--- config.mk ---
export PLATFORM = ihp-sg13g2
export DESIGN_NAME = lwe_decrypt
export DESIGN_NICKNAME = d
export VERILOG_FILES = /design/src/rtl/lwe_decrypt.sv
export SDC_FILE = /design/constraint.sdc
export NUM_CORES = 1
export LEC_CHECK = 0
export BUFFER_PORTS_ARGS = -buffer_cell sg13g2_buf_2
export CORE_MARGIN = 18
export CORE_UTILIZATION = 40
export CTS_BUF_LIST = sg13g2_buf_2 sg13g2_buf_4 sg13g2_buf_8
export CTS_CLUSTER_SIZE = 6
export DETAILED_ROUTE_END_ITERATION = 8
export SETUP_SLACK_MARGIN = 0.4
export SYNTH_ARGS = -nofsm -noshare
export SYNTH_HDL_FRONTEND = slang
export SYNTH_SLANG_ARGS = --single-unit
--- constraint.sdc ---
create_clock -name clk -period 5.7 [get_ports clk]
set_clock_uncertainty 0.1 [all_clocks]
set_input_delay 1.425 -clock clk [delete_from_list [all_inputs] [get_ports clk]]
set_output_delay 1.425 -clock clk [all_outputs]
set_load 0.1 [all_outputs]
--- src/rtl/lwe_decrypt.sv ---
// Streaming LWE decryption: accumulates <a,s> over several beats, then rounds (b - <a,s>) down to a plaintext.
// Optional LWE_NOISE_CHECK_EN adds noise_flag, raised when the rounding residual is at least DELTA/4.
module lwe_decrypt #(
   parameter int PLAINTEXT_MODULUS  = 64,
   parameter int PLAINTEXT_WIDTH    = 6,
   parameter int CIPHERTEXT_MODULUS = 1024,
   parameter int CIPHERTEXT_WIDTH   = 10,
   parameter int DIMENSION          = 4,
   parameter int PARALLEL           = 2
) (
   input  logic                                 clk,
   input  logic                                 rst_n,
   input  logic                                 in_valid,
   output logic                                 in_ready,
   input  logic [PARALLEL*CIPHERTEXT_WIDTH-1:0] ct_a,
   input  logic [PARALLEL*CIPHERTEXT_WIDTH-1:0] sk,
   input  logic [CIPHERTEXT_WIDTH-1:0]          ct_b,
   output logic                                 pt_valid,
   input  logic                                 pt_ready,
`ifdef LWE_NOISE_CHECK_EN
   output logic [PLAINTEXT_WIDTH-1:0]           pt,
   output logic                                 noise_flag
`else
   output logic [PLAINTEXT_WIDTH-1:0]           pt
`endif
);

   localparam int CW    = CIPHERTEXT_WIDTH;
   localparam int PW    = PLAINTEXT_WIDTH;
   localparam int DW    = CW - PW;
   localparam int DELTA = CIPHERTEXT_MODULUS / PLAINTEXT_MODULUS;
   localparam int BEATS = (DIMENSION + PARALLEL - 1) / PARALLEL;
   localparam int BW    = (BEATS > 1) ? $clog2(BEATS) : 1;

   typedef enum logic [1:0] {ACCUM, DECODE, OUT} state_t;

   state_t          state;
   state_t          next_state;
   logic [BW-1:0]   beat;
   logic [CW-1:0]   acc;
   logic [CW-1:0]   b_reg;
   logic [CW-1:0]   lane_sum;
   logic [CW-1:0]   diff;
   logic [CW-1:0]   round_sum;
   logic [PW-1:0]   pt_next;
   logic            last_beat;
   logic            accept;

   assign last_beat = (beat == BW'(BEATS - 1));
   assign accept    = (state == ACCUM) && in_valid;

   always_ff @(posedge clk) begin
      if (rst_n) begin
         state <= ACCUM;
      end else begin
         state <= next_state;
      end
   end

   always_comb begin
      next_state = state;
      in_ready   = 1'b0;
      pt_valid   = 1'b0;
      case (state)
         ACCUM: begin
            in_ready = 1'b1;
            if (in_valid && last_beat) begin
               next_state = DECODE;
            end
         end
         DECODE: begin
            next_state = OUT;
         end
         OUT: begin
            pt_valid = 1'b1;
            if (pt_ready) begin
               next_state = ACCUM;
            end
         end
         default: begin
            next_state = ACCUM;
         end
      endcase
   end

   // Lanes past the end of the mask vector (only possible on the last beat) contribute nothing.
   always_comb begin
      lane_sum = '0;
      for (int k = 0; k < PARALLEL; k++) begin
         if ((int'(beat) * PARALLEL + k) < DIMENSION) begin
            lane_sum = lane_sum + ct_a[k*CW +: CW] * sk[k*CW +: CW];
         end
      end
   end

   // Adding DELTA/2 in CW bits lets a diff just below Q wrap to 0, which is the mod-P reduction of P.
   always_comb begin
      diff      = b_reg - acc;
      round_sum = diff + CW'(DELTA / 2);
      pt_next   = PW'(round_sum >> DW);
   end

`ifdef LWE_NOISE_CHECK_EN
   logic [CW-1:0] residual;
   logic [CW-1:0] residual_mag;
   logic          noise_next;

   always_comb begin
      residual     = diff - {pt_next, {DW{1'b0}}};
      residual_mag = residual[CW-1] ? (~residual + 1'b1) : residual;
      noise_next   = (residual_mag >= CW'(DELTA / 4));
   end

   always_ff @(posedge clk) begin
      if (rst_n) begin
         noise_flag <= 1'b0;
      end else if (state == DECODE) begin
         noise_flag <= noise_next;
      end
   end
`endif

   always_ff @(posedge clk) begin
      if (rst_n) begin
         acc   <= '0;
         beat  <= '0;
         b_reg <= '0;
         pt    <= '0;
      end else begin
         if (accept) begin
            acc <= acc + lane_sum;
            if (last_beat) begin
               b_reg <= ct_b;
            end else begin
               beat <= beat + 1'b1;
            end
         end
         if (state == DECODE) begin
            pt <= pt_next;
         end
         if ((state == OUT) && pt_ready) begin
            acc  <= '0;
            beat <= '0;
         end
      end
   end

endmodule

--- ihp-sg13g2_excerpts/config.mk ---
# From ihp-sg13g2/config.mk (excerpt)
# A value set with ?= is a default, which the design's own settings replace.
export DONT_USE_CELLS += \
sg13g2_lgcp_1 \
sg13g2_sighold \
sg13g2_slgcp_1 \
sg13g2_dfrbp_2
export CORE_MARGIN ?= 17.5
export PLACE_DENSITY ?= 0.65
export MIN_ROUTING_LAYER    ?= Metal2
export MAX_ROUTING_LAYER    ?= Metal5
--- ihp-sg13g2_excerpts/tech.lef ---
# From ihp-sg13g2/lef/sg13g2_tech.lef (excerpt)
LAYER Metal1
  TYPE ROUTING ;
  DIRECTION HORIZONTAL ;
  PITCH 0.42 ;
  WIDTH 0.16 ;
END Metal1
LAYER Metal2
  TYPE ROUTING ;
  DIRECTION VERTICAL ;
  PITCH 0.48 ;
  WIDTH 0.20 ;
END Metal2
LAYER Metal3
  TYPE ROUTING ;
  DIRECTION HORIZONTAL ;
  PITCH 0.42 ;
  WIDTH 0.20 ;
END Metal3
LAYER Metal4
  TYPE ROUTING ;
  DIRECTION VERTICAL ;
  PITCH 0.48 ;
  WIDTH 0.20 ;
END Metal4
LAYER Metal5
  TYPE ROUTING ;
  DIRECTION HORIZONTAL ;
  PITCH 0.42 ;
  WIDTH 0.20 ;
END Metal5
# From ihp-sg13g2/lef/sg13g2_stdcell.lef (excerpt)
SITE CoreSite
  CLASS CORE ;
  SIZE 0.48 BY 3.78 ;
END CoreSite
--- ihp-sg13g2_excerpts/setRC.tcl ---
# From ihp-sg13g2/setRC.tcl (excerpt)
# Resistance in kohm and capacitance in pF, per um of wire. Final timing uses extracted values instead.
set_layer_rc -layer Metal2 -resistance 2.53519E-03 -capacitance 1.69121E-04
set_layer_rc -layer Metal3 -resistance 1.54329E-03 -capacitance 1.82832E-04
set_layer_rc -layer Metal4 -resistance 6.31424E-04 -capacitance 1.66454E-04
set_layer_rc -layer Metal5 -resistance 6.84051E-04 -capacitance 8.57431E-05
set_wire_rc -signal -resistance 2.07259E-03 -capacitance 1.73072E-04
set_wire_rc -clock -resistance 2.48603E-03 -capacitance 1.44812E-04
--- ihp-sg13g2_excerpts/cells.lib ---
/* An excerpt, not the whole library; the values are those that the flow read. Cells: for some kinds
   of gate, the type with the most instances after synthesis of the first run. It also covers part
   of the worst setup path after synthesis of the first run. Some of that path's arcs have their
   delay table, with only the index points near the path's slews and loads. Of an arc's conditions,
   only those that set its delay on the path are kept. Everything else is left out. */
/* ihp-sg13g2/lib/sg13g2_stdcell_typ_1p20V_25C.lib */
library (sg13g2_stdcell_typ_1p20V_25C) {
  delay_model : table_lookup;
  capacitive_load_unit (1,pf);
  leakage_power_unit : "1pW";
  time_unit : "1ns";
  voltage_unit : "1V";
  input_threshold_pct_fall : 50;
  input_threshold_pct_rise : 50;
  nom_temperature : 25;
  nom_voltage : 1.2;
  output_threshold_pct_fall : 50;
  output_threshold_pct_rise : 50;
  slew_lower_threshold_pct_fall : 20;
  slew_lower_threshold_pct_rise : 20;
  slew_upper_threshold_pct_fall : 80;
  slew_upper_threshold_pct_rise : 80;
  operating_conditions (sg13g2_stdcell_typ_1p20V_25C) {
    process : 1;
    temperature : 25;
    voltage : 1.2;
  }
  lu_table_template (TIMING_DELAY_7x7ds1) {
    variable_1 : input_net_transition;
    variable_2 : total_output_net_capacitance;
  }
  cell (sg13g2_a21oi_1) {
    area : 9.072;
    pin (Y) {
      direction : "output";
      function : "!((A1*A2)+B1)";
      timing () {
        related_pin : "A1";
        timing_sense : negative_unate;
        timing_type : combinational;
        cell_fall (TIMING_DELAY_7x7ds1) {
          index_1 ("0.174, 0.3294");
          index_2 ("0.001, 0.0234");
          values ( \
            "0.0868663, 0.213236", \
            "0.112125, 0.271752" \
          );
        }
      }
    }
    pin (A1) {
      direction : "input";
      capacitance : 0.00301392;
      rise_capacitance : 0.00298592;
      fall_capacitance : 0.00304192;
    }
    pin (A2) {
      direction : "input";
      capacitance : 0.00304949;
      rise_capacitance : 0.00309582;
      fall_capacitance : 0.00300316;
    }
    pin (B1) {
      direction : "input";
      capacitance : 0.00287829;
      rise_capacitance : 0.0029488;
      fall_capacitance : 0.00280779;
    }
  }
  cell (sg13g2_buf_4) {
    area : 14.5152;
    pin (X) {
      direction : "output";
      function : "A";
      timing () {
        related_pin : "A";
        timing_sense : positive_unate;
        timing_type : combinational;
        cell_rise (TIMING_DELAY_7x7ds1) {
          index_1 ("0.0186, 0.0966");
          index_2 ("0.001, 0.0936, 0.156");
          values ( \
            "0.0708627, 0.146472, 0.190494", \
            "0.112562, 0.189354, 0.233147" \
          );
        }
      }
    }
    pin (A) {
      direction : "input";
      capacitance : 0.00370215;
      rise_capacitance : 0.0038592;
      fall_capacitance : 0.00354511;
    }
  }
  cell (sg13g2_mux2_1) {
    area : 18.144;
    pin (X) {
      direction : "output";
      function : "(!S*A0)+(S*A1)";
      timing () {
        related_pin : "S";
        timing_sense : negative_unate;
        timing_type : combinational;
        when : "(A0 * !A1)";
        cell_fall (TIMING_DELAY_7x7ds1) {
          index_1 ("0.0966, 0.174, 0.3294, 0.6408");
          index_2 ("0.001, 0.0234, 0.039");
          values ( \
            "0.171992, 0.237997, 0.274246", \
            "0.193266, 0.259153, 0.295551", \
            "0.223782, 0.289763, 0.326061", \
            "0.268417, 0.334422, 0.370815" \
          );
        }
      }
    }
    pin (A0) {
      direction : "input";
      capacitance : 0.00278055;
      rise_capacitance : 0.00282301;
      fall_capacitance : 0.00273808;
    }
    pin (A1) {
      direction : "input";
      capacitance : 0.00288461;
      rise_capacitance : 0.0029269;
      fall_capacitance : 0.00284232;
    }
    pin (S) {
      direction : "input";
      capacitance : 0.00505031;
      rise_capacitance : 0.00509659;
      fall_capacitance : 0.00500403;
    }
  }
  cell (sg13g2_nand2_1) {
    area : 7.2576;
    cell_leakage_power : 81.2456;
    pin (Y) {
      direction : "output";
      function : "!(A*B)";
    }
    pin (A) {
      direction : "input";
      capacitance : 0.00288593;
      rise_capacitance : 0.00292764;
      fall_capacitance : 0.00284422;
    }
    pin (B) {
      direction : "input";
      capacitance : 0.00297812;
      rise_capacitance : 0.00309603;
      fall_capacitance : 0.0028602;
    }
  }
  cell (sg13g2_nand2_2) {
    area : 10.8864;
    pin (Y) {
      direction : "output";
      function : "!(A*B)";
      timing () {
        related_pin : "B";
        timing_sense : negative_unate;
        timing_type : combinational;
        cell_fall (TIMING_DELAY_7x7ds1) {
          index_1 ("0.0186, 0.0966, 0.174, 0.3294");
          index_2 ("0.001, 0.0468");
          values ( \
            "0.0335398, 0.133185", \
            "0.0573555, 0.170153", \
            "0.0707263, 0.201703", \
            "0.0874377, 0.253501" \
          );
        }
      }
    }
    pin (A) {
      direction : "input";
      capacitance : 0.00559162;
      rise_capacitance : 0.00568422;
      fall_capacitance : 0.00549903;
    }
    pin (B) {
      direction : "input";
      capacitance : 0.00571313;
      rise_capacitance : 0.00595231;
      fall_capacitance : 0.00547395;
    }
  }
  cell (sg13g2_nor2_1) {
    area : 7.2576;
    cell_leakage_power : 82.9235;
    pin (Y) {
      direction : "output";
      function : "!(A+B)";
    }
    pin (A) {
      direction : "input";
      capacitance : 0.00304068;
      rise_capacitance : 0.00301218;
      fall_capacitance : 0.00306918;
    }
    pin (B) {
      direction : "input";
      capacitance : 0.00291906;
      rise_capacitance : 0.00299277;
      fall_capacitance : 0.00284534;
    }
  }
  cell (sg13g2_nor4_2) {
    area : 21.7728;
    pin (Y) {
      direction : "output";
      function : "!(A+B+C+D)";
      timing () {
        related_pin : "A";
        timing_sense : negative_unate;
        timing_type : combinational;
        cell_rise (TIMING_DELAY_7x7ds1) {
          index_1 ("0.0186, 0.0966");
          index_2 ("0.001, 0.0468");
          values ( \
            "0.111204, 0.386114", \
            "0.13666, 0.41212" \
          );
        }
      }
    }
    pin (A) {
      direction : "input";
      capacitance : 0.00575888;
      rise_capacitance : 0.00569235;
      fall_capacitance : 0.0058254;
    }
    pin (B) {
      direction : "input";
      capacitance : 0.00571716;
      rise_capacitance : 0.00569981;
      fall_capacitance : 0.0057345;
    }
    pin (C) {
      direction : "input";
      capacitance : 0.00567206;
      rise_capacitance : 0.00570015;
      fall_capacitance : 0.00564397;
    }
    pin (D) {
      direction : "input";
      capacitance : 0.00553397;
      rise_capacitance : 0.00571868;
      fall_capacitance : 0.00534926;
    }
  }
  cell (sg13g2_o21ai_1) {
    area : 9.072;
    cell_leakage_power : 126.64;
    pin (Y) {
      direction : "output";
      function : "!((A1+A2)*B1)";
    }
    pin (A1) {
      direction : "input";
      capacitance : 0.00337155;
      rise_capacitance : 0.00346418;
      fall_capacitance : 0.00327892;
    }
    pin (A2) {
      direction : "input";
      capacitance : 0.0033406;
      rise_capacitance : 0.00352754;
      fall_capacitance : 0.00315366;
    }
    pin (B1) {
      direction : "input";
      capacitance : 0.00320963;
      rise_capacitance : 0.00329962;
      fall_capacitance : 0.00311964;
    }
  }
  cell (sg13g2_or3_1) {
    area : 12.7008;
    pin (X) {
      direction : "output";
      function : "(A+B+C)";
      timing () {
        related_pin : "A";
        timing_sense : positive_unate;
        timing_type : combinational;
        cell_fall (TIMING_DELAY_7x7ds1) {
          index_1 ("0.0186, 0.0966");
          index_2 ("0.001, 0.0234");
          values ( \
            "0.132965, 0.207909", \
            "0.159973, 0.235072" \
          );
        }
      }
    }
    pin (A) {
      direction : "input";
      capacitance : 0.00259423;
      rise_capacitance : 0.00260481;
      fall_capacitance : 0.00258366;
    }
    pin (B) {
      direction : "input";
      capacitance : 0.00252763;
      rise_capacitance : 0.00256438;
      fall_capacitance : 0.00249088;
    }
    pin (C) {
      direction : "input";
      capacitance : 0.00240308;
      rise_capacitance : 0.00249939;
      fall_capacitance : 0.00230678;
    }
  }
  cell (sg13g2_xnor2_1) {
    area : 14.5152;
    cell_leakage_power : 194.767;
    pin (Y) {
      direction : "output";
      function : "!(A^B)";
    }
    pin (A) {
      direction : "input";
      capacitance : 0.00562179;
      rise_capacitance : 0.00565498;
      fall_capacitance : 0.0055886;
    }
    pin (B) {
      direction : "input";
      capacitance : 0.00508831;
      rise_capacitance : 0.00510961;
      fall_capacitance : 0.00506701;
    }
  }
  cell (sg13g2_xor2_1) {
    area : 14.5152;
    pin (X) {
      direction : "output";
      function : "(A^B)";
      timing () {
        related_pin : "A";
        timing_sense : positive_unate;
        timing_type : combinational;
        when : "!B";
        cell_rise (TIMING_DELAY_7x7ds1) {
          index_1 ("0.0186, 0.0966, 0.174");
          index_2 ("0.001, 0.0234, 0.039");
          values ( \
            "0.0718354, 0.20564, 0.296091", \
            "0.108702, 0.241829, 0.332504", \
            "0.133612, 0.266107, 0.356604" \
          );
        }
      }
      timing () {
        related_pin : "A";
        timing_sense : non_unate;
        timing_type : combinational;
        cell_rise (TIMING_DELAY_7x7ds1) {
          index_1 ("0.0186, 0.0966, 0.174, 0.3294");
          index_2 ("0.001, 0.0234, 0.039");
          values ( \
            "0.0587262, 0.190667, 0.281033", \
            "0.0873396, 0.223767, 0.314427", \
            "0.10485, 0.25163, 0.343049", \
            "0.127758, 0.300664, 0.397706" \
          );
        }
      }
    }
    pin (A) {
      direction : "input";
      capacitance : 0.00574527;
      rise_capacitance : 0.00581365;
      fall_capacitance : 0.00567688;
    }
    pin (B) {
      direction : "input";
      capacitance : 0.00513561;
      rise_capacitance : 0.00521677;
      fall_capacitance : 0.00505445;
    }
  }
}
---- After elaboration in Yosys (flattened, before gate mapping) ----
Index checks and enable logic that the tools add are counted.
storage, ports and cells
  register bits ........................... 29
  latch bits .............................. 0
  memory bits (writable) .................. 0
  bits in read-only memories .............. 0
  input port bits ......................... 54
  output and inout port bits .............. 8
  memories kept ........................... 0
cells by class
  $add $sub $neg .......................... 6
  $mul .................................... 2
  divide/modulo/power cells ............... 0
  $lt $le $gt $ge ......................... 2
  eq/ne operators ......................... 4
  shift-type cells ........................ 0
  muxes and demuxes ....................... 8
  bitwise gates (word level) .............. 0
  reductions and logical operators ........ 7
operator list
  kind                                                                           count
  10-bit adder                                                                   2
  10-bit by 10-bit multiplier with 10-bit output                                 2
  10-bit two-way mux                                                             2
  10-bit by 4-bit adder with 10-bit output (second input constant)               1
  10-bit subtractor                                                              1
  2-bit one-hot mux with 3 select lines                                          1
  2-bit two-way mux                                                              2
  2-bit AND reduction                                                            2
  2-bit by 1-bit adder with 3-bit output (second input constant)                 1
  1-bit logical AND                                                              3
  2-bit by 3-bit less-than comparator with 1-bit output (second input constant)  1
  3-bit less-than comparator (second input constant)                             1
  1-bit two-way mux                                                              3
  2-bit by 1-bit equality test with 1-bit output (second input constant)         1
  2-bit equality test (second input constant)                                    1
  2-bit logical NOT                                                              1
  2-bit by 1-bit != test with 1-bit output (second input constant)               1
  2-bit != test (second input constant)                                          1
  2-bit OR reduction                                                             1
  1-bit adder (second input constant)                                            1

---- Logic depth before layout (Yosys ltp) ----
Gate-level depths: netlist of the first run.
  depth after elaboration ................. 5
  mapped depth ............................ 24
  mapped depth without buffers ............ 19

---- Least setup slack after synthesis of the first run ----
Ideal clock, no wire load.
  kind .................................... input to register
  from .................................... input ct_a[2]
  to ...................................... register acc[9]
  setup time .............................. 0.125 ns
  data arrival time ....................... 4.626 ns
  slack ................................... 0.849 ns
  stages on the path ...................... 20
  cell sequence ........................... buf_4 nand2_2 o21ai_1 xor2_1 xnor2_1 xnor2_1 xor2_1 xor2_1 mux2_1 nor4_2 a21oi_1 a221oi_1 nand2_2 xor2_1 mux2_1 nor4_2 mux2_1 or3_1 a21o_1 a21oi_2
on the way
  longest elaborated chain between the ends .. 5
RTL lines
  element                                           RTL line  text
  start, declared                                   15        input logic [PARALLEL*CIPHERTEXT_WIDTH-1:0] ct_a,
  10-bit by 10-bit multiplier with 10-bit output *  91        lane_sum = lane_sum + ct_a[k*CW +: CW] * sk[k*CW +: CW];
  10-bit two-way mux *                              90        if ((int'(beat) * PARALLEL + k) < DIMENSION) begin
  10-bit adder                                      91
  10-bit two-way mux *                              90
  10-bit adder *                                    131       acc <= acc + lane_sum;
  end signal, assigned                              131
  end, declared                                     40        logic [CW-1:0] acc;
Every way passes the cells marked *; elsewhere a longest branch is shown, timed or not.
A chain may end at the register's enable or synchronous reset.

---- Worst setup path after layout of the first run ----
  from .................................... input sk[3]
  to ...................................... register acc[9]
on the way
  longest elaborated chain between the ends .. 5
RTL lines
  element                                           RTL line  text
  start, declared                                   16        input logic [PARALLEL*CIPHERTEXT_WIDTH-1:0] sk,
  10-bit by 10-bit multiplier with 10-bit output *  91
  10-bit two-way mux *                              90
  10-bit adder                                      91
  10-bit two-way mux *                              90
  10-bit adder *                                    131
Marked as above.

---- The excerpt's cells in the synthesized netlist of the first run ----
cells by type
  cell              count  area (um^2)
  nand2_1           184    1335.4
  xnor2_1           154    2235.3
  nor2_1            75     544.3
  o21ai_1           74     671.3
  a21oi_1           55     499.0
  xor2_1            37     537.1
  mux2_1            15     272.2
  or3_1             6      76.2
  nand2_2           4      43.5
  nor4_2            2      43.5
  buf_4             2      29.0
  other types (24)  371    4983.3
  all cells         979    11270.2

---- Worst setup path after synthesis of the first run, arc by arc ----
Ideal clock, no wire load.
start of the path
  kind .................................... input to register
  arrival at the input port ............... 1.4250 ns
arcs
  cell      timing arc  edges       input transition (ns)  fanout  load capacitance (pF)  cell delay (ns)
  buf_4     A->X        rise->rise  0.0000                 5       0.0240                 0.0796
  nand2_2   B->Y        rise->fall  0.0403                 3       0.0119                 0.0647
  o21ai_1   A1->Y       fall->rise  0.0486                 3       0.0118                 0.1538
  xor2_1    A->X        rise->rise  0.1525                 1       0.0051                 0.1510
  xnor2_1   B->Y        rise->rise  0.0807                 2       0.0086                 0.1168
  xnor2_1   A->Y        rise->rise  0.1078                 4       0.0167                 0.1814
  xor2_1    B->X        rise->rise  0.1744                 3       0.0160                 0.2151
  xor2_1    A->X        rise->rise  0.1606                 5       0.0256                 0.2747
  mux2_1    S->X        rise->fall  0.2415                 1       0.0058                 0.2207
  nor4_2    A->Y        fall->rise  0.0436                 6       0.0206                 0.2370
  a21oi_1   A1->Y       rise->fall  0.2320                 1       0.0030                 0.1084
  a221oi_1  A2->Y       fall->rise  0.0738                 2       0.0085                 0.2070
  nand2_2   B->Y        rise->fall  0.1747                 3       0.0135                 0.1065
  xor2_1    A->X        fall->rise  0.0685                 3       0.0128                 0.1478
  mux2_1    S->X        rise->fall  0.1344                 1       0.0058                 0.1966
  nor4_2    A->Y        fall->rise  0.0432                 3       0.0158                 0.2084
  mux2_1    S->X        rise->fall  0.1936                 2       0.0059                 0.2114
  or3_1     A->X        fall->fall  0.0435                 1       0.0027                 0.1474
  a21o_1    A1->X       fall->fall  0.0337                 1       0.0060                 0.1120
  a21oi_2   A2->Y       fall->rise  0.0428                 1       0.0014                 0.0608
end of the path
  data arrival time ....................... 4.6262 ns
  data required time ...................... 5.4753 ns
  slack ................................... 0.8491 ns

==> impl_metrics.env, run 1 <==
export IMPL_final_antenna_net_count=0
export IMPL_path_max_fanout=7
export IMPL_endpoint_kind="register"
export IMPL_first_pass_iters=4
export IMPL_cts_buffers=9
export IMPL_die_x_um=204
export IMPL_path_common_cell="xnor2_1"
export IMPL_num_io_pins=62
export IMPL_core_um2=27900
export IMPL_synthCells=979
export IMPL_min_path_type="reg -> reg"
export IMPL_slowest_delay_ns=0.25
export IMPL_finalWeightedCongestion=0.513
export IMPL_critical_path_cell_chain="buf_2 > buf_1 > nand2_2 > xnor2_1 > xnor2_1 > xnor2_1 > xor2_1 > xnor2_1 > xnor2_1 > xnor2_1 > mux2_2 > and2_1 > a221oi_1 > nand2_2 > xor2_1 > mux2_1 > nor4_2 > mux2_1 > or3_1 > a21o_1 > a21oi_2"
export IMPL_yosys_warnings=1
export IMPL_fin_crit_ns=4.97
export IMPL_path_class="in -> reg"
export IMPL_cts_tree="done"
export IMPL_die_h_um=204
export IMPL_layout_drive_gt1_share_pct=8.49
export IMPL_grt_first_pass_wirelength_um=35500
export IMPL_grtUsagemetal3_pct=11.7
export IMPL_dp_hpwl_um=18500
export IMPL_peakVddDrop_v=0.00349
export IMPL_overflow=0
export IMPL_initial_core_util_pct=40.5
export IMPL_worstPathArrival_ns=4.91
export IMPL_vias=6256
export IMPL_max_cap_violations=0
export IMPL_synth_area_leader_cell="xnor2_1"
export IMPL_taps=0
export IMPL_grt_max_degree=9
export IMPL_drv_fanout=0
export IMPL_yosysSeqAreaShare_pct=12.6
export IMPL_path_clk_slew_ns=0.02
export IMPL_fmax_mhz=201
export IMPL_r2r_start="acc[0]$_SDFFE_PP0P_"
export IMPL_synth_top_area_share_pct=19.8
export IMPL_slew_viol_final=0
export IMPL_fin_crit_sh_pct=87.1
export IMPL_portBuffers=61
export IMPL_max_slew_margin_rel_pct=87.8
export IMPL_grt_use_metal4_pct=0.150
export IMPL_grt_pass1_vias=6307
export IMPL_dr_first_iter_drc_count=251
export IMPL_worst_slew_pin_slew_ns=0.306
export IMPL_setup_viol=0
export IMPL_drc_errors=0
export IMPL_hold_violations=0
export IMPL_clk_latency_ns=0.17
export IMPL_gr_usage_all_layers_pct=6.94
export IMPL_htreeDepth=3
export IMPL_diodes=0
export IMPL_grt_antenna_before_repair=0
export IMPL_synth_seq_cells=29
export IMPL_utilization_pct=43.4
export IMPL_syn_to_final_growth_pct=7.31
export IMPL_dieArea_um2=41600
export IMPL_synth_area_um2=11300
export IMPL_syn_avg_cell_area_um2=11.5
export IMPL_setup_worst_path_start="sk[3]"
export IMPL_top_usage_layer="Metal2"
export IMPL_required_ns=5.64
export IMPL_setup_worst_path_start_class="input pin"
export IMPL_vias_per_cell=5.77
export IMPL_cts_max_path_buffers=2
export IMPL_clock_sinks=29
export IMPL_placementRows=44
export IMPL_synth_area_top_cells="xnor2_1 (20%), dfrbpq_1 (13%), nand2_1 (12%)"
export IMPL_status="complete, no violations"
export IMPL_fin_setup_tns_ns=0
export IMPL_wl_um=21700
export IMPL_postCtsHoldBufs=0
export IMPL_grt_setup_unrepaired="no"
export IMPL_wire_per_inst_um=20.1
export IMPL_hp_start="pt[3]$_SDFFE_PP0P_"
export IMPL_slowest_stage="xor2_1"
export IMPL_power_leakage_uw=1.02
export IMPL_layout_nets=1137
export IMPL_metal2_usage_pct=16.5
export IMPL_p_per_area_nw_per_um2=167
export IMPL_cts_root_buf="buf_8"
export IMPL_ys_types=35
[metal layers]
layer / vias up / wire [um]
Metal2: 2676 / 11300
Metal5: - / 0
Metal3: 88 / 9850
Metal1: 3492 / -
Metal4: 0 / 546
[stage by stage]
stage	instance area [um^2]	hold WS, ns	cells	setup WS [ns]	power, uW
2_1_floorplan	11500	0.175	1007	0.849	1540
3_3_place_gp	11700	0.184	1050	0.404	1750
3_5_place_dp	11700	0.193	1050	0.325	1770
4_1_cts	11900	0.200	1062	0.498	1950
5_1_grt	12100	0.225	1084	0.408	2220
6_report	12100	0.198	1084	0.735	2020
[Yosys cell counts, drive strengths merged]
library cell,instances
xnor2,154
nor2,76
o21ai,74
nand3,22
buf,63
and2,33
a221oi,16
nor2b,14
nor4,8
inv,21
nand4,17
nand2b,23
nand2,188
dfrbpq,29
and3,13
xor2,37
or4,3
a21oi,57
or3,6
mux2,17
a21o,23
tiehi,1
and4,9
a22oi,22
nor3,22
or2,21
nand3b,10
[placed cells by master, fill, tap and decap left out]
cell type and instances:
and2_1 33, buf_2 69, and4_1 9, a221oi_1 16, mux2_2 2, buf_8 10, nand2b_1 23, nand2_2 5
xor2_1 37, or3_1 6, a21o_1 23, nor3_1 22, a21oi_2 2, and3_1 13, nand2_1 183, nor4_2 2
nand4_1 17, xnor2_1 154, o21ai_1 74, nor2_1 74, mux2_1 15, nand3_1 22, a22oi_1 22, dfrbpq_1 29
nor2_2 2, nor4_1 6, nand3b_1 10, or4_1 3, nor2b_1 14, or2_1 21, tiehi 29, buf_1 58
a21oi_1 55, inv_1 24
[final cells by class]
| type | count | area (um^2) |
|---|---|---|
| Fill cell | 1831 | 15800 |
| Multi-Input combinational cell | 865 | 9050 |
| Sequential cell | 29 | 1420 |
| Timing Repair Buffer | 128 | 1070 |
| Clock buffer | 9 | 212 |
| Tie cell | 29 | 210 |
| Inverter | 21 | 114 |
| Clock inverter | 3 | 16.3 |
[report_power, final]
part / switching, uW / internal (uW)
combinational: 803 / 703
sequential: 18.1 / 318
clock: 59.0 / 117
[worst paths after layout]
path                            cells past startpoint             endpoint  slack [ns]
worst min register to register                      2   pt[3]$_SDFFE_PP0P_        0.20
worst max-delay path                               21  acc[9]$_SDFFE_PP0P_        0.73
worst min-delay path                                2   pt[3]$_SDFFE_PP0P_        0.20
worst max register to register                     16  acc[9]$_SDFFE_PP0P_        3.12
[worst max-delay path: cells and delay by family]
| family | cells | cell delay [ns] |
|---|---|---|
| compound gates | 3 | 0.37 |
| buf+inv | 2 | 0.24 |
| xor+xnor | 8 | 1.55 |
| simple gates | 5 | 0.65 |
| mux | 3 | 0.68 |
[logic make-up (layout without fill, tap and decap cells)]
kind of cell | Yosys count | in the layout | share of synthesized area (%)
other | 1 | 29 | 0.0644
flip-flops | 29 | 29 | 12.6
buffers and inverters | 84 | 161 | 7.10
multiplexers | 17 | 17 | 2.77
XOR/XNOR | 191 | 191 | 24.6
AO/OA/AOI/OAI | 192 | 192 | 17.4
AND/OR/NAND/NOR | 465 | 465 | 35.5
[timing repair]
item                                   CTS  global route
endpoints found under the hold margin    0             0
setup buffers                            0            22
gates resized for setup                  0             3
setup endpoints to repair                0             2
Power figures use the tool's default switching activity.
==> run 2: changes to the inputs <==
CELL_PAD_IN_SITES_DETAIL_PLACEMENT = 1   (was unset)
CELL_PAD_IN_SITES_GLOBAL_PLACEMENT = 2   (was unset)
CORE_UTILIZATION = 39   (was 40)
PLACE_DENSITY_LB_ADDON = 0.08   (was unset)
==> run 2 against run 1 <==
  * Clock-buffer cell count did not move
  * Highest routed layer unchanged
  * Sequential power barely moved
  * Setup slack got worse by 0.024 ns
  * Global-route usage rose by 1.0 points
==> impl_metrics.env, run 2 (synthesis gave the netlist of run 1 again) <==
export IMPL_hold_violations=0
export IMPL_layout_drive_gt1_share_pct=8.80
export IMPL_cts_root_buf="buf_8"
export IMPL_overflow=0
export IMPL_required_ns=5.65
export IMPL_vias=6374
export IMPL_multi_input_area_um2=9050
export IMPL_seq_power_share_pct=16.3
export IMPL_num_io_pins=62
export IMPL_netSwitchingPower_uw=913
export IMPL_whs_ns=0.194
export IMPL_max_cap_violations=0
export IMPL_path_max_fanout=8
export IMPL_htreeDepth=3
export IMPL_final_cell_mix="nand2_1 (182), xnor2_1 (154), nor2_1 (74), o21ai_1 (74), buf_2 (70)"
export IMPL_clock_sinks=29
export IMPL_placementRows=44
export IMPL_fmax_mhz=200
export IMPL_syn_to_final_growth_pct=7.24
export IMPL_cts_buffers=9
export IMPL_first_pass_iters=4
export IMPL_status="complete, no violations"
export IMPL_wl_um=25300
export IMPL_layout_commonest_cell="nand2_1"
export IMPL_final_antenna_net_count=0
export IMPL_dieArea_um2=42400
export IMPL_dr_first_iter_drc_count=228
export IMPL_cts_max_path_buffers=2
export IMPL_die_h_um=206
export IMPL_grt_setup_unrepaired="no"
export IMPL_diodes=0
export IMPL_grt_pass1_vias=6605
export IMPL_cts_tree="done"
export IMPL_drc_errors=0
export IMPL_route_metal4_wl_um=217
export IMPL_gr_usage_all_layers_pct=7.95
export IMPL_maxUsedRoutingLayer="Metal4"
export IMPL_min_path_type="reg -> reg"
export IMPL_swShare_pct=44.1
export IMPL_worst_slew_pin_slew_ns=0.350
export IMPL_max_slew_margin_rel_pct=86.1
export IMPL_endpoint_kind="register"
export IMPL_p_per_area_nw_per_um2=171
export IMPL_initial_core_util_pct=40.0
export IMPL_fin_setup_tns_ns=0
export IMPL_die_x_um=206
export IMPL_dr_wl_metal3_um=10900
export IMPL_wl_metal2_um=14200
export IMPL_combPwrFrac_pct=74.9
export IMPL_worstPathArrival_ns=4.93
export IMPL_layout_nets=1133
export IMPL_vias_per_cell=5.90
export IMPL_slew_viol_final=0
export IMPL_grt_first_pass_wirelength_um=40300
export IMPL_peakVddDrop_v=0.00745
export IMPL_path_clk_slew_ns=0.03
export IMPL_taps=0
export IMPL_drv_fanout=0
export IMPL_grt_max_degree=9
export IMPL_wire_per_inst_um=23.5
export IMPL_intPower_uw=1150
export IMPL_total_power_uw=2070
export IMPL_register_area_um2=1420
export IMPL_path_class="in -> reg"
export IMPL_core_um2=28200
export IMPL_power_leakage_uw=0.940
export IMPL_finalWeightedCongestion=0.490
export IMPL_portBuffers=61
export IMPL_clk_latency_ns=0.17
export IMPL_fin_crit_sh_pct=87.5
export IMPL_n_fill_cell=2228
export IMPL_clkPwrFrac_pct=8.8
export IMPL_fin_crit_ns=4.99
export IMPL_grt_antenna_before_repair=0
export IMPL_dp_hpwl_um=21800
export IMPL_postCtsHoldBufs=0
export IMPL_setup_viol=0
export IMPL_setup_worst_path_start_class="input pin"
==> run 2: cell count changes in the layout (fill, tap and decap cells not counted) <==
cell	previous run	this run
buf_1	58	52
buf_2	69	70
buf_8	10	11
nand2_1	183	182
nand2_2	5	6
==> run 2: final timing paths <==
check	startpoint	endpoint	slack (ns)	depth (start not counted)
max reg2reg	acc[0]$_SDFFE_PP0P_	acc[9]$_SDFFE_PP0P_	3.08	16
min	pt[3]$_SDFFE_PP0P_	pt[3]$_SDFFE_PP0P_	0.19	2
max	ct_a[3]	acc[9]$_SDFFE_PP0P_	0.71	24
min reg2reg	pt[3]$_SDFFE_PP0P_	pt[3]$_SDFFE_PP0P_	0.19	2
==> run 2: what timing repair did <==
item	in CTS	in global routing
endpoints found under the setup margin	0	3
hold endpoints to repair	0	0
setup buffers	0	20
resized for setup	0	5
==> run 2: final cells by class <==
| cell class | count | share of cell area [%] |
|---|---|---|
| timing repair buffer | 124 | 8.77 |
| tie | 29 | 1.74 |
| sequential | 29 | 11.8 |
| inverter | 21 | 0.946 |
| clock buffer | 9 | 1.76 |
| multi-input combinational | 865 | 74.9 |
| clock inverter | 3 | 0.135 |
==> run 2: routing by layer <==
| layer | vias to the layer above | track usage (%) |
|---|---|---|
| Metal5 | - | 0 |
| Metal1 | 3478 | - |
| Metal3 | 44 | 12.5 |
| Metal2 | 2852 | 20.2 |
| Metal4 | 0 | 0 |
==> run 2: power groups by stage <==
stage                     combinational, uW  clock (uW)  sequential (uW)
after floorplan                        1190           0              343
after global placement                 1450           0              340
after detailed placement               1470           0              340
after CTS                              1480         185              338
after global routing                   1710         194              340
final                                  1550         181              337
==> run 2: through the flow <==
stage	setup slack, ns	utilization [%]	instance area (um^2)	cells
floorplan	0.849	-	11500	1007
global placement	0.366	41.4	11700	1048
detailed placement	0.313	41.4	11700	1048
CTS	0.496	42.2	11900	1060
global route	0.406	42.9	12100	1080
finish	0.711	42.9	12100	1080
==> run 2: critical path: stages <==
cell and delay (ns):
buf_2 0.09, buf_1 0.17, a22oi_1 0.09, o21ai_1 0.17, xor2_1 0.16, xnor2_1 0.13
xnor2_1 0.15, xor2_1 0.22, xor2_1 0.14, buf_2 0.12, buf_1 0.08, xor2_1 0.13
or4_1 0.13, buf_1 0.16, a221oi_1 0.12, a221oi_1 0.16, nand2_2 0.12, xor2_1 0.17
mux2_1 0.20, nor4_2 0.22, mux2_1 0.22, or3_1 0.15, a21o_1 0.12, a21oi_2 0.06
==> run 3: changes to the inputs <==
==> constraint.sdc (replaced) <==
create_clock -name clk -period 5.4 [get_ports clk]
set_clock_uncertainty 0.1 [all_clocks]
set_input_delay 1.35 -clock clk [delete_from_list [all_inputs] [get_ports clk]]
set_output_delay 1.35 -clock clk [all_outputs]
set_load 0.005 [all_outputs]
==> run 3 against run 2 <==
  * Routed wire length is 2.5% higher
  * Non-clock buffer count rose by 26
  * Total power is 5.8% higher
  * Critical path type unchanged
  * Register-to-register slack got worse by 0.28 ns
  * Global-route usage rose by 0.13 points
  * Die area is the same
==> impl_metrics.env, run 3 (synthesis gave the netlist of run 1 again) <==
export IMPL_status="complete, no violations"
export IMPL_die_h_um=206
export IMPL_layout_drive_gt1_share_pct=9.04
export IMPL_gr_usage_all_layers_pct=8.08
export IMPL_whs_ns=0.193
export IMPL_path_clk_slew_ns=0.03
export IMPL_first_pass_iters=4
export IMPL_slowest_stage="xor2_1"
export IMPL_grt_max_degree=9
export IMPL_setup_viol=0
export IMPL_hold_violations=0
export IMPL_drc_errors=0
export IMPL_min_path_type="reg -> reg"
export IMPL_dr_first_iter_drc_count=294
export IMPL_wl_um=26000
export IMPL_register_area_um2=1420
export IMPL_final_antenna_net_count=0
export IMPL_fmax_mhz=211
export IMPL_dr_wl_metal3_um=10800
export IMPL_core_um2=28200
export IMPL_peakVddDrop_v=0.00313
export IMPL_taps=0
export IMPL_clock_sinks=29
export IMPL_dp_hpwl_um=22100
export IMPL_fin_crit_ns=4.73
export IMPL_dieArea_um2=42400
export IMPL_grt_first_pass_wirelength_um=41200
export IMPL_fin_setup_tns_ns=0
export IMPL_wire_per_inst_um=23.5
export IMPL_clk_latency_ns=0.17
export IMPL_placementRows=44
export IMPL_cts_max_path_buffers=2
export IMPL_cts_root_buf="buf_8"
export IMPL_die_x_um=206
export IMPL_overflow=0
export IMPL_vias=6498
export IMPL_multi_input_area_um2=9060
export IMPL_slew_viol_final=0
export IMPL_critPathBufInv=5
export IMPL_critical_path_cell_chain="buf_2 > buf_1 > buf_1 > a22oi_1 > o21ai_1 > xnor2_1 > xnor2_1 > xnor2_1 > xor2_1 > buf_8 > nand3b_1 > a22oi_1 > nor3_1 > nor2_2 > xnor2_1 > xor2_1 > xor2_1 > buf_2 > and3_1 > nor3_1 > mux2_1 > or3_1 > a21o_1 > a21oi_2"
export IMPL_grt_pass1_vias=6753
export IMPL_cpLargestDelayFamily="XOR/XNOR gates"
export IMPL_htreeDepth=3
export IMPL_finalWeightedCongestion=0.485
export IMPL_total_power_uw=2190
export IMPL_initial_core_util_pct=40.0
export IMPL_path_max_fanout=8
export IMPL_cts_buffers=9
export IMPL_max_cap_violations=0
export IMPL_cts_tree="done"
export IMPL_vias_per_cell=5.88
export IMPL_grt_setup_unrepaired="no"
export IMPL_path_class="in -> reg"
export IMPL_layout_nets=1159
export IMPL_power_leakage_uw=0.927
export IMPL_worst_slew_pin_slew_ns=0.328
export IMPL_required_ns=5.35
export IMPL_p_per_area_nw_per_um2=178
export IMPL_path_common_cell="xnor2_1"
export IMPL_drv_fanout=0
export IMPL_grt_antenna_before_repair=0
export IMPL_final_cell_mix="nand2_1 (183), xnor2_1 (154), nor2_1 (74), o21ai_1 (74), buf_2 (74)"
export IMPL_setup_worst_path_start_class="input pin"
export IMPL_n_fill_cell=2234
export IMPL_endpoint_kind="register"
export IMPL_fin_crit_sh_pct=87.6
export IMPL_worstPathArrival_ns=4.68
export IMPL_layout_commonest_cell="nand2_1"
export IMPL_syn_to_final_growth_pct=9.11
export IMPL_diodes=0
export IMPL_wl_metal2_um=14900
export IMPL_route_metal4_wl_um=235
export IMPL_portBuffers=61
export IMPL_slowest_delay_ns=0.22
export IMPL_num_io_pins=62
export IMPL_max_slew_margin_rel_pct=86.9
==> run 3: cell count changes in the layout (fill, tap and decap cells not counted) <==
cell	change
buf_2	+4
buf_4	+1
nand2_1	+1
nor4_2	+1
nand2_2	-1
nor4_1	-1
buf_1	+21
==> run 3: worst paths after layout <==
kind | startpoint | end | slack [ns] | cells past startpoint
max | sk[3] | acc[9]$_SDFFE_PP0P_ | 0.67 | 24
min | pt[3]$_SDFFE_PP0P_ | pt[3]$_SDFFE_PP0P_ | 0.19 | 2
max reg2reg | acc[0]$_SDFFE_PP0P_ | acc[9]$_SDFFE_PP0P_ | 2.80 | 16
min reg2reg | pt[3]$_SDFFE_PP0P_ | pt[3]$_SDFFE_PP0P_ | 0.19 | 2
==> run 3: through the flow <==
step                utilization, %  area [um^2]  setup WS [ns]  instances
floorplan                        -        11500          0.625       1007
global placement              41.5        11700          0.191       1054
detailed placement            41.5        11700          0.164       1054
CTS                           42.4        12000          0.414       1067
global route                  43.6        12300          0.334       1106
finish                        43.6        12300          0.668       1106
==> run 3: area by class of cell <==
type / instances / area share, %
clock buffer: 9 / 1.73
clock inverter: 3 / 0.133
inverter: 21 / 0.929
multi-input combinational: 865 / 73.7
sequential: 29 / 11.6
tie: 29 / 1.71
timing repair buffer: 150 / 10.3
==> run 3: where the power goes <==
group          switching (uW)  internal, uW
Sequential               18.9           336
Combinational             870           770
Clock                    69.1           124
==> run 3: routing by layer <==
metal   GRT usage, %  share of wire [%]  vias to the layer above
Metal5             0                  0                        -
Metal4             0               0.90                        0
Metal3          12.4                 42                       57
Metal2          20.8                 57                     2904
Metal1             -                  -                     3537
==> run 3: timing repair <==
action                     in CTS  in global routing
cloned                          0                  0
pin swaps                       2                 25
setup buffers                   1                 39
resized for setup               0                  9
setup endpoints to repair       1                  3
hold buffers                    0                  0
==> run 3: worst reg2reg max path, delay by kind of cell (launching register included) <==
family             cells  stage delay (ns)
AOI/OAI and AO/OA      8             1.07
and+or+nand+nor        7             0.89
muxes                  1             0.21
DFF                    1             0.20
